<file path="src/rtl/adder_pkg.sv">
// adder_pkg: FSM state encoding, clog2 helper and default operand width shared by adder consumers
package adder_pkg;
  typedef enum logic [1:0] {IDLE = 2'd0, ACCUM = 2'd1, DONE = 2'd2} state_t;
  localparam int C_WIDTH_DEF = 4;
  function automatic int clog2(input int v);
    int r;
    r = 0;
    for (int i = 0; i < 32; i++) if ((1 << r) < v) r++;
    return r;
  endfunction
endpackage

</file>
<file path="src/rtl/adder_result_accumulator.sv">
// adder_result_accumulator: sums frames of adder results onto a registered valid/ready output
// Optional ACC_SATURATE_EN: clamp the frame total at all-ones on overflow instead of wrapping.
module adder_result_accumulator
  import adder_pkg::*;
#(
  parameter int C_WIDTH     = C_WIDTH_DEF,
  parameter int C_COUNT     = 8,
  parameter int C_ACC_WIDTH = 8
) (
  input  logic                        clk,
  input  logic                        reset,
  input  logic                        clear,
  input  logic                        s_valid,
  output logic                        s_ready,
  input  logic [C_WIDTH:0]            s_data,
  input  logic                        s_last,
  output logic                        m_valid,
  input  logic                        m_ready,
  output logic [C_ACC_WIDTH-1:0]      m_sum,
  output logic [clog2(C_COUNT):0]     m_count,
  output logic                        m_ovf
);
  localparam int CW = clog2(C_COUNT) + 1;
  state_t state, state_nxt;
  logic [C_ACC_WIDTH-1:0] acc, acc_nxt;
  logic [CW-1:0] cnt, cnt_base, cnt_nxt;
  logic ovf, ovf_nxt, accept, final_beat;
  logic [C_ACC_WIDTH:0] sum;
  // IDLE acceptance starts a fresh frame, so stale acc/cnt/ovf are masked rather than cleared
  always_comb begin
    accept     = s_valid && s_ready;
    cnt_base   = state == IDLE ? '0 : cnt;
    final_beat = s_last || cnt_base == CW'(C_COUNT - 1);
    sum        = (state == IDLE ? '0 : {1'b0, acc}) + (C_ACC_WIDTH + 1)'(s_data);
    ovf_nxt    = (state != IDLE && ovf) || sum[C_ACC_WIDTH];
    cnt_nxt    = cnt_base + 1'b1;
`ifdef ACC_SATURATE_EN
    acc_nxt    = ovf_nxt ? '1 : sum[C_ACC_WIDTH-1:0];
`else
    acc_nxt    = sum[C_ACC_WIDTH-1:0];
`endif
  end
  always_ff @(posedge clk or negedge reset)
    if (!reset) state <= IDLE;
    else state <= state_nxt;
  always_comb
    state_nxt = clear ? IDLE :
                state == DONE ? (m_ready ? IDLE : DONE) :
                accept ? (final_beat ? DONE : ACCUM) : state;
  always_comb begin
    s_ready = reset && !clear && state != DONE;
    m_valid = state == DONE;
  end
  always_ff @(posedge clk or negedge reset)
    if (!reset) begin
      acc     <= '0;
      cnt     <= '0;
      ovf     <= 1'b0;
      m_sum   <= '0;
      m_count <= '0;
      m_ovf   <= 1'b0;
    end else if (clear) begin
      acc <= '0;
      cnt <= '0;
      ovf <= 1'b0;
    end else if (accept) begin
      acc <= acc_nxt;
      cnt <= cnt_nxt;
      ovf <= ovf_nxt;
      if (final_beat) begin
        m_sum   <= acc_nxt;
        m_count <= cnt_nxt;
        m_ovf   <= ovf_nxt;
      end
    end
endmodule

</file>
<file path="config.mk">
export PLATFORM = asap7
export DESIGN_NAME = adder_result_accumulator
export DESIGN_NICKNAME = d
export VERILOG_FILES = /design/src/rtl/adder_pkg.sv /design/src/rtl/adder_result_accumulator.sv
export SDC_FILE = /design/constraint.sdc
export NUM_CORES = 1
export LEC_CHECK = 0
export BUFFER_PORTS_ARGS = -buffer_cell BUFx3_ASAP7_75t_R
export CAP_MARGIN = 10
export CORE_ASPECT_RATIO = 0.9
export CORE_MARGIN = 1
export CORE_UTILIZATION = 45
export CORNER = TC
export DETAILED_ROUTE_END_ITERATION = 7
export PLACE_DENSITY = 0.71
export SLEW_MARGIN = 20
export SYNTH_ARGS = -nofsm -noshare
export SYNTH_HDL_FRONTEND = slang
export SYNTH_SLANG_ARGS = --single-unit
</file>
<file path="constraint.sdc">
# times in ps, capacitances in fF
create_clock -name clk -period 280 [get_ports clk]
set_input_delay 14 -clock clk [delete_from_list [all_inputs] [get_ports clk]]
set_output_delay 14 -clock clk [all_outputs]
set_load 2 [all_outputs]
</file>
## Word level (Yosys, flattened, before mapping)

Cells that the tools add are included.
W data, S select, Z words.

- Flip-flop bits (word level): 28
- Output and inout port bits: 15
- Word-level logic and storage cells: 38

- Add/sub/neg operators: 2
- Equal/unequal tests: 3
- Multiplexer cells: 13
- Bitwise logic cells: 1
- Reductions and logical operators: 12

Operator list:

| operator | number |
|---|---|
| $mux W8 | 3 |
| $mux W4 | 3 |
| $mux W2 | 5 |
| $add A8 B5 Y9 | 1 |
| $add A4 B1 Y4 const B | 1 |
| $eq A4 B3 Y1 const B | 1 |
| $logic_and A1 B1 Y1 | 4 |
| $reduce_bool A2 Y1 | 2 |
| $reduce_and A3 Y1 | 1 |
| $reduce_bool A3 Y1 | 1 |
| $eq A2 B2 Y1 const B | 1 |
| $logic_not A2 Y1 | 1 |
| $logic_or A1 B1 Y1 | 2 |
| $mux W1 | 2 |
| $ne A2 B2 Y1 const B | 1 |
| $logic_not A1 Y1 | 1 |
| $not A1 Y1 | 1 |

## Logic depth before layout (Yosys ltp)

Gate-level depths: netlist (run 1).

- Depth in word-level cells: 8
- Depth in mapped cells: 8

## Worst setup path before layout (run 1)

OpenSTA, ideal clock, no wires.

- Path kind: reg2reg
- Start: reg state[1]
- End: reg m_ovf
- Data arrival time: 274.4 ps
- Required time: 251.5 ps
- Path slack: -22.9 ps
- Stages on the path, launching flop included: 9
- Path buffers: 1
- Path through: DFFASRHQNx1 > BUFx6f > AO21x1 > OR2x2 > FAx1 > AO32x1 > AOI21x1 > OR3x1 > AOI22x1

- Cells in the longest elaborated chain, start to end: 5
- Elaborated cells between the ends (all ways): 13

Ends and longest elaborated chain:

| element | RTL line | RTL |
|---|---|---|
| start, declared | adder_result_accumulator.sv:24 | `state_t state, state_nxt;` |
| start signal, assigned | adder_result_accumulator.sv:45 | `else state <= state_nxt;` |
| branches (longest 5 deep; another with $add A8 B5 Y9) | -- |  |
| end signal, assigned | adder_result_accumulator.sv:73 | `m_ovf <= ovf_nxt;` |
| end, declared | adder_result_accumulator.sv:21 | `output logic m_ovf` |

Parallel ways; which one is timed is not known.
A chain may end at the register's enable or synchronous reset.

## Worst setup path in the final report (run 1)

- Start: reg state[1]
- End: reg m_sum[4]

- Cells in the longest elaborated chain, start to end: 5
- Elaborated cells between the ends (all ways): 10

Ends and longest elaborated chain:

| element | RTL line | RTL |
|---|---|---|
| branches (longest 5 deep; another with $add A8 B5 Y9) | -- |  |
| end signal, assigned | adder_result_accumulator.sv:71 | `m_sum <= acc_nxt;` |
| end, declared | adder_result_accumulator.sv:19 | `output logic [C_ACC_WIDTH-1:0] m_sum,` |

Parallel ways; which one is timed is not known.

==> impl_metrics.csv, run 1 <==
group,metric,value,unit
synthesis,synth_top_area_share,39.0,%
sta,hold_viol,0,
finish,num_antenna_cells,0,
sta,tightest_slew,85.3,ps
setup_path,path_max_fanout,5,
placed_design,placed_cells,325,
synthesis,yosysWarnings,1,
sta,fin_crit,289,ps
synthesis,ys_async_sr_fraction,100,%
global_route,grt_pass1_wl,926,um
finish,nNetsFinal,305,
die,rows,27,
die,fp.dieH,9.38,um
clock_tree,cts.sinks,28,
sta,rsz0062_at_grt,"yes",
power,power.density,6700,mW/mm^2
run,timing.max_cap.violations,0,
setup_path,rr_startpoint,"state[1]$_DFFE_PN0P_",
synthesis,synth-seq-cells,28,
placed_design,gp_congestion,0.534,
setup_path,path_cells,"BUFx3, AO21x1, XNOR2x2, AO32x1, BUFx3, XNOR2x2, OA21x2",
worst_hold_path,holdCritStartpoint,"m_ready",
sta,setup_ws,-9.49,ps
global_route,grt_max_degree,29,
route,wl_m3,282,um
sta,relSlewSlack,73.3,%
run_status,failed_checks,"negative setup slack",
setup_path,r2r_cells,7,
run_status,status,"complete, but fails checks",
clock_tree,cts_buffers,3,
finish,post-route-util,60.4,%
worst_hold_path,hold_depth,4,
sta,max_freq,3.45,GHz
route,routedLengthm2,220,um
finish,area.growth.synth_to_final,31.7,%
clock_tree,htreeDepth,1,
placed_design,hpwlAfterDp,435,um
sta,fin_crit_sh,103,%
placed_design,place_ws,-11.9,ps
route,dr.pass1.iters,4,
die,coreArea,59.4,um^2
die,die_area,95.7,um^2
setup_path,cp_top_family,"compound AO/OA/AOI/OAI gates",
setup_path,cpPeakStageDelay,73,ps
clock_tree,clockBufferDepth,2,
clock_tree,clk_latency,53,ps
setup_path,critical_path_class,"reg2reg",
sta,final.setup_skew,5.25,ps
route,vias_per_cell,6.27,
clock_tree,cts_tree,"done",
finish,finalNonFillerCells,346,
synthesis,yosysUniqueCellTypes,33,
power,vdd_ir_drop_max,2260,uV
die,initial_core_util,45.8,%
route,wirelength,572,um
route,route.detailed.drc,0,
finish,drive_above_1_share,43.2,%
worst_hold_path,hold_path.class,"in2reg",
setup_path,crit_arrival,329,ps
setup_path,start_kind,"flip-flop",
synthesis,synthesis.area,27.2,um^2
die,dieWidth,10.2,um
route,ant_nets,0,
synthesis,syn_inst,200,
setup_path,end_kind,"flip-flop",
global_route,grt_pass1_vias,1992,
sta,report.final.slew_viol_count,0,
synthesis,yosysMostFrequentCell,"INVx1",
power,p_leak,30.9,nW
synthesis,netlist.top_cell.by_area,"DFFASRHQNx1",
route,wl_per_cell,1.65,um
route,vias,2168,
die,io_pins,26,
synthesis,synthFlopType,"DFFASRHQNx1",
setup_path,cp.depth,7,
route,dr_wl_m4,58,um
synthesis,ys_seq_area_share,39.0,%
global_route,grt_use_total,7.67,%
clock_tree,cts-root-buf,"BUFx2",
setup_path,crit_slowest_cell,"DFFASRHQNx1",
synthesis,synth_area_per_cell,0.136,um^2
synthesis,synth_common_cells,"30 x INVx1, 28 x DFFASRHQNx1, 24 x AO21x1",
setup_path,crit_start,"state[1]$_DFFE_PN0P_",
sta,fin_hold_ws,7.68,ps
setup_path,crit_buf_inv,2,
synthesis,synth_area_leaders,"DFFASRHQNx1 39%, AO21x1 7.7%, INVx1 4.8%, OA21x2 4.5%, NAND2x1 4.2%",
sta,setup_violations,10,
clock_tree,clk_pin_slew_worst_paths,49,ps
route,drt_iter0_drc,53,
setup_path,required,319,ps
global_route,grt-ovfl-total,0,
placed_design,numPortBuffers,25,
==> worst register-to-register path, stage delays in order (launching register included) <==
cell and delay (ps):
DFFASRHQNx1 73, BUFx3 27, AO21x1 24, XNOR2x2 38
AO32x1 37, BUFx3 23, XNOR2x2 31, OA21x2 23
==> registers in the layout (all words and copies together) (netlist names) <==
signal   flops
acc          8
m_sum        8
cnt          4
m_count      4
state        2
m_ovf        1
ovf          1
==> placed cells by master (no fill, tap or decap) <==
cell type    instances
NAND2x2              1
AO21x1              23
OA211x2              4
OR2x2                2
AOI22x1              1
OAI21x1              9
OA21x2              13
TIEHIx1             28
MAJx2                1
BUFx8                1
OR3x1                9
AND2x4               2
NOR2x1               5
AO22x1               2
OA31x2               3
INVx1               30
OR4x1                4
INVx2                1
AOI21x1              2
AOI211x1             3
XOR2x2               5
OA22x2               1
NAND2x1             12
FAx1                 1
DFFASRHQNx1         28
AND3x1               5
AND2x2              10
BUFx2               14
OA33x2               1
AO32x1               3
BUFx6f               4
AND3x4               1
BUFx3               55
XNOR2x2              6
AO21x2               1
XNOR2x1              1
==> where the power goes <==
group | total (W) | leakage (nW) | switching [W] | internal (W)
combinational | 0.0000848 | 26.1 | 0.0000406 | 0.0000442
sequential | 0.0000959 | 4.34 | 0.00000553 | 0.0000904
clock | 0.0000595 | 0.443 | 0.0000364 | 0.0000232
==> stage by stage <==
stage | power, W | setup TNS (ps) | area [um^2]
finish | 0.000240 | -67.1 | 35.9
global route | 0.000250 | -141 | 35.9
CTS | 0.000240 | -56.8 | 35.4
detailed placement | 0.000179 | -40.2 | 33.8
global placement | 0.000179 | -26.7 | 33.8
floorplan | 0.000149 | -90.4 | 28.5
==> path summary, 6_finish.rpt <==
check / to / slack, ps
min in group asynchronous: m_count[3]$_DFFE_PN0P_ / 9
hold reg to reg: cnt[2]$_DFFE_PN0P_ / 53
setup reg to reg: m_sum[4]$_DFFE_PN0P_ / -9
setup / recovery: m_sum[4]$_DFFE_PN0P_ / -9
max in group asynchronous: state[0]$_DFFE_PN0P_ / 243
hold / removal: state[1]$_DFFE_PN0P_ / 8
==> layer usage <==
layer  vias to the layer above  share of wire (%)  global-route usage [%]
M7                           -                  0                       0
M6                           0                  0                       0
M5                           0                1.9                    1.56
M4                          17                 10                    1.71
M3                         117                 49                    15.8
M2                        1210                 38                    18.1
M1                         824                  -                       -
==> cell type report <==
| class | count | area [um^2] |
|---|---|---|
| Clock buffer | 4 | 0.394 |
| Tap cell | 54 | 1.57 |
| Multi-Input combinational cell | 131 | 14.5 |
| Timing Repair Buffer | 70 | 6.20 |
| Inverter | 31 | 1.37 |
| Sequential cell | 28 | 10.6 |
| Fill cell | 335 | 23.6 |
| Tie cell | 28 | 1.22 |
==> cells by family (layout without fill, tap and decap cells) <==
group	count (synthesis)	after routing	share of synthesized area (%)
compound gates	65	66	26.8
simple gates	51	51	16.8
buf+inv	41	105	8.89
flops	28	28	39.0
xor+xnor	12	12	7.12
fa+ha+maj	2	2	1.23
other cells	1	28	0.161
==> repair_timing <==
action,4_1_cts,5_1_grt
endpoints found under the setup margin,12,20
hold buffers,10,1
setup buffers,4,1
hold endpoints to repair,36,1
gates resized for setup,3,3
gates cloned,0,1
pin swaps,13,10
Power figures use the tool's default switching activity.
==> inputs of run 2 (changes only) <==
Settings changed: ABC_AREA from default to 1, PLACE_DENSITY 0.71 to 0.72.
==> impl_metrics.csv, run 2 <==
group,metric,value,unit
finish,drive_above_1_share,40.2,%
sta,max_freq,3.53,GHz
synthesis,synth_top_area_share,40.9,%
clock_tree,clockBufferDepth,2,
synthesis,yosysWarnings,1,
die,rows,26,
setup_path,path_cells,"BUFx6f, AND2x4, NOR2x2, NAND2x2, NOR2x1, AOI21x1, NOR2x2, BUFx6f, NOR2x2, AO21x2",
finish,post-route-util,62.6,%
sta,final.setup_skew,5.08,ps
placed_design,gp_congestion,0.527,
power,power,0.000278,W
synthesis,yosysMostFrequentCell,"INVx1",
setup_path,path_common_cell,"NOR2x2",
synthesis,syn_inst,185,
synthesis,ys_async_sr_fraction,100,%
setup_path,crit_arrival,324,ps
route,ant_nets,0,
setup_path,crit_buf_inv,2,
setup_path,crit_slowest_cell,"DFFASRHQNx1",
placed_design,hpwlAfterDp,346,um
sta,hold_viol,0,
setup_path,cp_top_family,"simple AND/OR/NAND/NOR gates",
route,wirelength,471,um
route,dr.pass1.iters,2,
clock_tree,htreeDepth,1,
global_route,grt_use_total,6.41,%
global_route,grt_pass1_wl,756,um
synthesis,yosysUniqueCellTypes,28,
finish,fill_cells,311,
setup_path,end_kind,"flip-flop",
global_route,grt_max_degree,29,
power,vdd_ir_drop_max,2210,uV
sta,relSlewSlack,71.2,%
route,wl_per_cell,1.44,um
sta,rsz0062_at_grt,"yes",
setup_path,required,321,ps
die,dieWidth,10.0,um
sta,setup_ws,-3.06,ps
synthesis,ys_seq_area_share,40.9,%
finish,regArea,10.6,um^2
setup_path,path_max_fanout,6,
die,die_area,92.2,um^2
synthesis,synth_area_leaders,"DFFASRHQNx1 41%, AOI21x1 7.6%, NOR2x1 7.4%, INVx1 5.9%, NAND2x1 5.4%",
clock_tree,cts_tree,"done",
sta,setup_violations,9,
die,fp.dieH,9.21,um
die,io_pins,26,
synthesis,synthFlopType,"DFFASRHQNx1",
run_status,status,"complete, but fails checks",
clock_tree,clk_pin_slew_worst_paths,49,ps
finish,layout_common_cells,"47 x BUFx3, 34 x INVx1, 28 x DFFASRHQNx1, 28 x TIEHIx1, 17 x AOI21x1",
setup_path,critical_path_class,"reg2reg",
sta,fin_crit,283,ps
global_route,grt-ovfl-total,0,
setup_path,cpPeakStageDelay,68,ps
sta,fin_crit_sh,101,%
clock_tree,cts.sinks,28,
die,coreArea,55.7,um^2
synthesis,netlist.top_cell.by_area,"DFFASRHQNx1",
run,timing.max_cap.violations,0,
sta,tightest_slew,92.2,ps
finish,num_antenna_cells,0,
die,initial_core_util,46.6,%
clock_tree,clk_latency,54,ps
sta,report.final.slew_viol_count,0,
finish,reg.largest.list,"acc x8, m_sum x8",
synthesis,synth-seq-cells,28,
power,p_leak,28.1,nW
global_route,grt_pass1_vias,1740,
power,power.density,7970,mW/mm^2
placed_design,numPortBuffers,25,
run_status,failed_checks,"negative setup slack",
finish,area.growth.synth_to_final,34.3,%
clock_tree,cts-root-buf,"BUFx2",
route,vias_per_cell,5.80,
setup_path,start_kind,"flip-flop",
synthesis,synth_area_per_cell,0.140,um^2
clock_tree,cts_buffers,3,
synthesis,synth_common_cells,"35 x INVx1, 28 x DFFASRHQNx1, 22 x NOR2x1",
synthesis,synthesis.area,26.0,um^2
finish,nNetsFinal,289,
worst_hold_path,hold_path.class,"in2reg",
route,drt_iter0_drc,39,
finish,multi_input_area,13.2,um^2
route,route.detailed.drc,0,
finish,layout_commonest_cell,"BUFx3",
route,vias,1902,
[run 2: cell types whose count changed after synthesis, moves of 5 or more]
cell / delta
AND2x2: -11
OR3x1: -9
AO21x1: -15
OA21x2: -12
AOI21x1: +15
NOR2x1: +17
INVx1: +5
AO32x1: +5
[run 2: per-stage QoR]
step | TNS, ps | hold WS (ps) | area, um^2 | setup slack [ps] | std cells
CTS | -8.12 | 1.97 | 34.1 | -3.06 | 326
floorplan | -305 | -7.16 | 27.3 | -22.7 | 212
global placement | 0 | 45.5 | 32.1 | 0.781 | 304
finish | -20.7 | 4.96 | 34.9 | -3.06 | 328
global route | -186 | 3.62 | 34.9 | -15.4 | 328
detailed placement | -1.02 | 45.3 | 32.1 | -1.02 | 304
[run 2: worst paths after layout]
check                                     start                endpoint  slack, ps  cells after the start
setup / recovery           state[0]$_DFFE_PN0P_    m_sum[3]$_DFFE_PN0P_         -3                     10
hold / removal                           s_last    state[0]$_DFFE_PN0P_          5                      4
setup reg to reg           state[0]$_DFFE_PN0P_    m_sum[3]$_DFFE_PN0P_         -3                     10
hold reg to reg              acc[4]$_DFFE_PN0P_      acc[4]$_DFFE_PN0P_         59                      1
max in group asynchronous                 reset      acc[0]$_DFFE_PN0P_        241                      4
min in group asynchronous                 reset  m_count[3]$_DFFE_PN0P_          7                      4
[run 2: layout make-up]
class / count / share of cell area [%]
multi-input cells: 111 / 37.8
inverters: 38 / 5.27
clock buffers: 3 / 0.627
flip-flops and latches: 28 / 30.4
clock inverters: 1 / 0.209
repair buffers: 67 / 17.8
tie cells: 28 / 3.51
well taps: 52 / 4.35
[run 2: power breakdown]
part           total [W]  internal, W  switching [W]
sequential      0.000113     0.000103      0.0000106
clock          0.0000502    0.0000128      0.0000374
combinational   0.000115    0.0000575      0.0000573
[run 2: layer usage]
metal | wire length [um] | global-route usage (%) | vias to the layer above
M1 | - | - | 735
M2 | 163 | 14.6 | 1031
M3 | 236 | 12.9 | 118
M4 | 59 | 2.14 | 18
M5 | 12 | 1.54 | 0
M6 | 0 | 0 | 0
M7 | 0 | 0 | -
[run 2: cell families (layout without fill, tap and decap cells)]
logic type               Yosys count  count (layout)  synth area share [%]
AO/OA/AOI/OAI                     49              49                  21.2
flip-flops                        28              28                  40.9
XOR/XNOR                          12              12                  7.41
other                              1              28                 0.168
adder cells (fa/ha/maj)            1               1                 0.786
AND/OR/NAND/NOR                   49              49                  18.2
buffers and inverters             45             109                  11.4
[run 2: what timing repair did]
| action | CTS | global route |
|---|---|---|
| endpoints found under the hold margin | 39 | 0 |
| gates cloned | 1 | 1 |
| hold buffers | 10 | 0 |
| setup buffers | 7 | 3 |
| endpoints found under the setup margin | 15 | 29 |
| resized for setup | 7 | 14 |
| pin swaps | 8 | 14 |
[run 2: worst min-delay path, cell delays in order]
cell     delay [ps]
BUFx3            12
AOI21x1          10
BUFx3            19
AO32x1           25
==> inputs of run 3 (changes only) <==
Settings changed: CELL_PAD_IN_SITES_DETAIL_PLACEMENT from default to 0, CELL_PAD_IN_SITES_GLOBAL_PLACEMENT from default to 2, CORE_UTILIZATION 45 to 35, PLACE_DENSITY 0.72 to default, PLACE_DENSITY_LB_ADDON from default to 0.1.
==> impl_metrics.csv, run 3 (synthesis gave the netlist of run 2 again) <==
group,metric,value,unit
finish,nNetsFinal,287,
finish,layout_commonest_cell,"BUFx3",
finish,reg.largest.list,"acc x8, m_sum x8",
setup_path,path_max_fanout,7,
power,seqPwrFrac,40.8,%
placed_design,hpwlAfterDp,400,um
finish,drive_above_1_share,40.3,%
setup_path,path_common_cell,"AOI21x1",
placed_design,dpl_cell_area,31.9,um^2
setup_path,start_kind,"flip-flop",
setup_path,critical_path_class,"reg2reg",
route,wirelength,524,um
setup_path,path_cells,"BUFx6f, AOI21x1, NAND2x1, FAx1, NAND3x1, AOI21x1, XNOR2x2, OAI21x1",
route,wl_m3,268,um
clock_tree,cts-root-buf,"BUFx2",
route,vias_per_cell,5.79,
power,p_leak,28.2,nW
die,dieWidth,11.1,um
setup_path,cpPeakStageDelay,73,ps
sta,setup_ws,-4.78,ps
die,rows,29,
sta,setup_violations,9,
global_route,grt_pass1_vias,1848,
setup_path,rr_startpoint,"state[0]$_DFFE_PN0P_",
clock_tree,cts.sinks,28,
worst_hold_path,hold_depth,3,
sta,rsz0062_at_grt,"yes",
die,coreArea,70.6,um^2
placed_design,numPortBuffers,25,
power,p_clk_share,16.7,%
run,timing.max_cap.violations,0,
finish,fill_cells,410,
run_status,status,"complete, but fails checks",
route,routedLengthm2,199,um
finish,post-route-util,49.6,%
route,route.detailed.drc,0,
setup_path,crit_arrival,319,ps
sta,fin_crit_sh,102,%
power,switchingPower,0.000105,W
clock_tree,clk_latency,52,ps
finish,stdcell_area,35.0,um^2
finish,finalNonFillerCells,331,
clock_tree,cts_buffers,3,
worst_hold_path,hold_path.class,"in2reg",
power,power,0.000277,W
power,power.density,7920,mW/mm^2
die,die_area,113,um^2
placed_design,placed_cells,306,
worst_hold_path,whs_endpoint,"m_sum[0]$_DFFE_PN0P_",
sta,final.setup_skew,4.58,ps
setup_path,end_kind,"flip-flop",
sta,max_freq,3.51,GHz
finish,num_antenna_cells,0,
die,fp.dieH,10.2,um
clock_tree,htreeDepth,1,
setup_path,crit_buf_inv,1,
power,vdd_ir_drop_max,2390,uV
clock_tree,clockBufferDepth,2,
power,netSwitchingFraction,37.8,%
run_status,failed_checks,"negative setup slack",
global_route,grt_pass1_wl,860,um
setup_path,required,315,ps
setup_path,r2r_cells,8,
sta,fin_crit,285,ps
sta,relSlewSlack,72.3,%
route,ant_nets,0,
route,drt_iter0_drc,30,
sta,report.final.slew_viol_count,0,
die,initial_core_util,36.8,%
power,combPwrFrac,42.5,%
clock_tree,cts_tree,"done",
finish,layout_common_cells,"53 x BUFx3, 34 x INVx1, 28 x DFFASRHQNx1, 28 x TIEHIx1, 17 x AOI21x1",
finish,area.growth.synth_to_final,34.7,%
worst_hold_path,holdCritStartpoint,"s_data[0]",
die,io_pins,26,
route,dr.pass1.iters,3,
placed_design,place_ws,-11.9,ps
sta,hold_viol,0,
route,wl_per_cell,1.58,um
power,intPower,0.000172,W
global_route,grt_use_total,5.99,%
global_route,grt_max_degree,29,
route,vias,1915,
placed_design,gp_congestion,0.534,
sta,tightest_slew,88.5,ps
route,dr_wl_m4,41,um
clock_tree,clk_pin_slew_worst_paths,46,ps
setup_path,r2r_slack,-5,ps
setup_path,crit_slowest_cell,"DFFASRHQNx1",
setup_path,cp_top_family,"flip-flops",
setup_path,r2r-end,"acc[6]$_DFFE_PN0P_",
global_route,grt-ovfl-total,0,
## run 3: changes by cell type in the layout (fill, tap and decap cells not counted), moves of 2 or more
| cell | delta |
|---|---|
| NOR2x2 | +2 |
| NOR2x1 | -2 |
| BUFx6f | -2 |
| INVx3 | -2 |
| BUFx3 | +6 |
| BUFx2 | -6 |
## run 3: what timing repair did
action	4_1_cts	5_1_grt
setup buffers	12	4
endpoints found under the setup margin	26	24
gates cloned	1	0
gates resized for setup	11	15
pin swaps	9	11
endpoints found under the hold margin	37	0
hold buffers	5	0
## run 3: metal layers
layer	vias up	share of wire [%]	track usage, %
M1	730	-	-
M5	0	2.7	1.42
M3	96	51	12.5
M4	16	7.8	1.36
M7	-	0	0
M2	1073	38	13.7
M6	0	0	0
## run 3: worst max path at each step
stage	to	slack, ps	from	cells after the start
CTS	acc[6]$_DFFE_PN0P_	-4	state[0]$_DFFE_PN0P_	8
floorplan	m_ovf$_DFFE_PN0P_	-23	state[0]$_DFFE_PN0P_	11
global placement	acc[6]$_DFFE_PN0P_	-8	state[0]$_DFFE_PN0P_	8
finish	acc[6]$_DFFE_PN0P_	-5	state[0]$_DFFE_PN0P_	8
detailed placement	acc[6]$_DFFE_PN0P_	-12	state[1]$_DFFE_PN0P_	8
global route	acc[6]$_DFFE_PN0P_	-16	state[0]$_DFFE_PN0P_	8
## run 3: power by group through the flow
stage | combinational [W] | clock (W) | sequential, W
global route | 0.000124 | 0.0000498 | 0.000114
global placement | 0.000105 | 0 | 0.000115
CTS | 0.000113 | 0.0000475 | 0.000112
floorplan | 0.0000691 | 0 | 0.000114
finish | 0.000118 | 0.0000462 | 0.000113
detailed placement | 0.000105 | 0 | 0.000115
## run 3: per-stage QoR
stage | hold WS, ps | setup TNS [ps]
after CTS | 0.859 | -12.8
after detailed placement | 46.7 | -62.8
after global routing | 1.31 | -204
after global placement | 46.1 | -35.8
final | 2.40 | -24.3
after floorplan | -7.16 | -305
## run 3: worst reg2reg max path, delay by kind of cell, from the launching register on
family                     cells  stage delay [ps]
xor gates and xnor gates       1               41
AOI/OAI and AO/OA              3               51
and+or+nand+nor                2               38
adders and majority gates      1               33
buffers and inverters          1               31
DFF                            1               73
## run 3: final cells by class
class	instances	area, um^2	area share (%)
repair buffers	65	6.02	17.2
multi-input cells	111	13.4	38.2
well taps	58	1.69	4.83
flip-flops and latches	28	10.6	30.3
inverters	38	1.87	5.33
clock buffers	3	0.219	0.625
tie cells	28	1.22	3.50
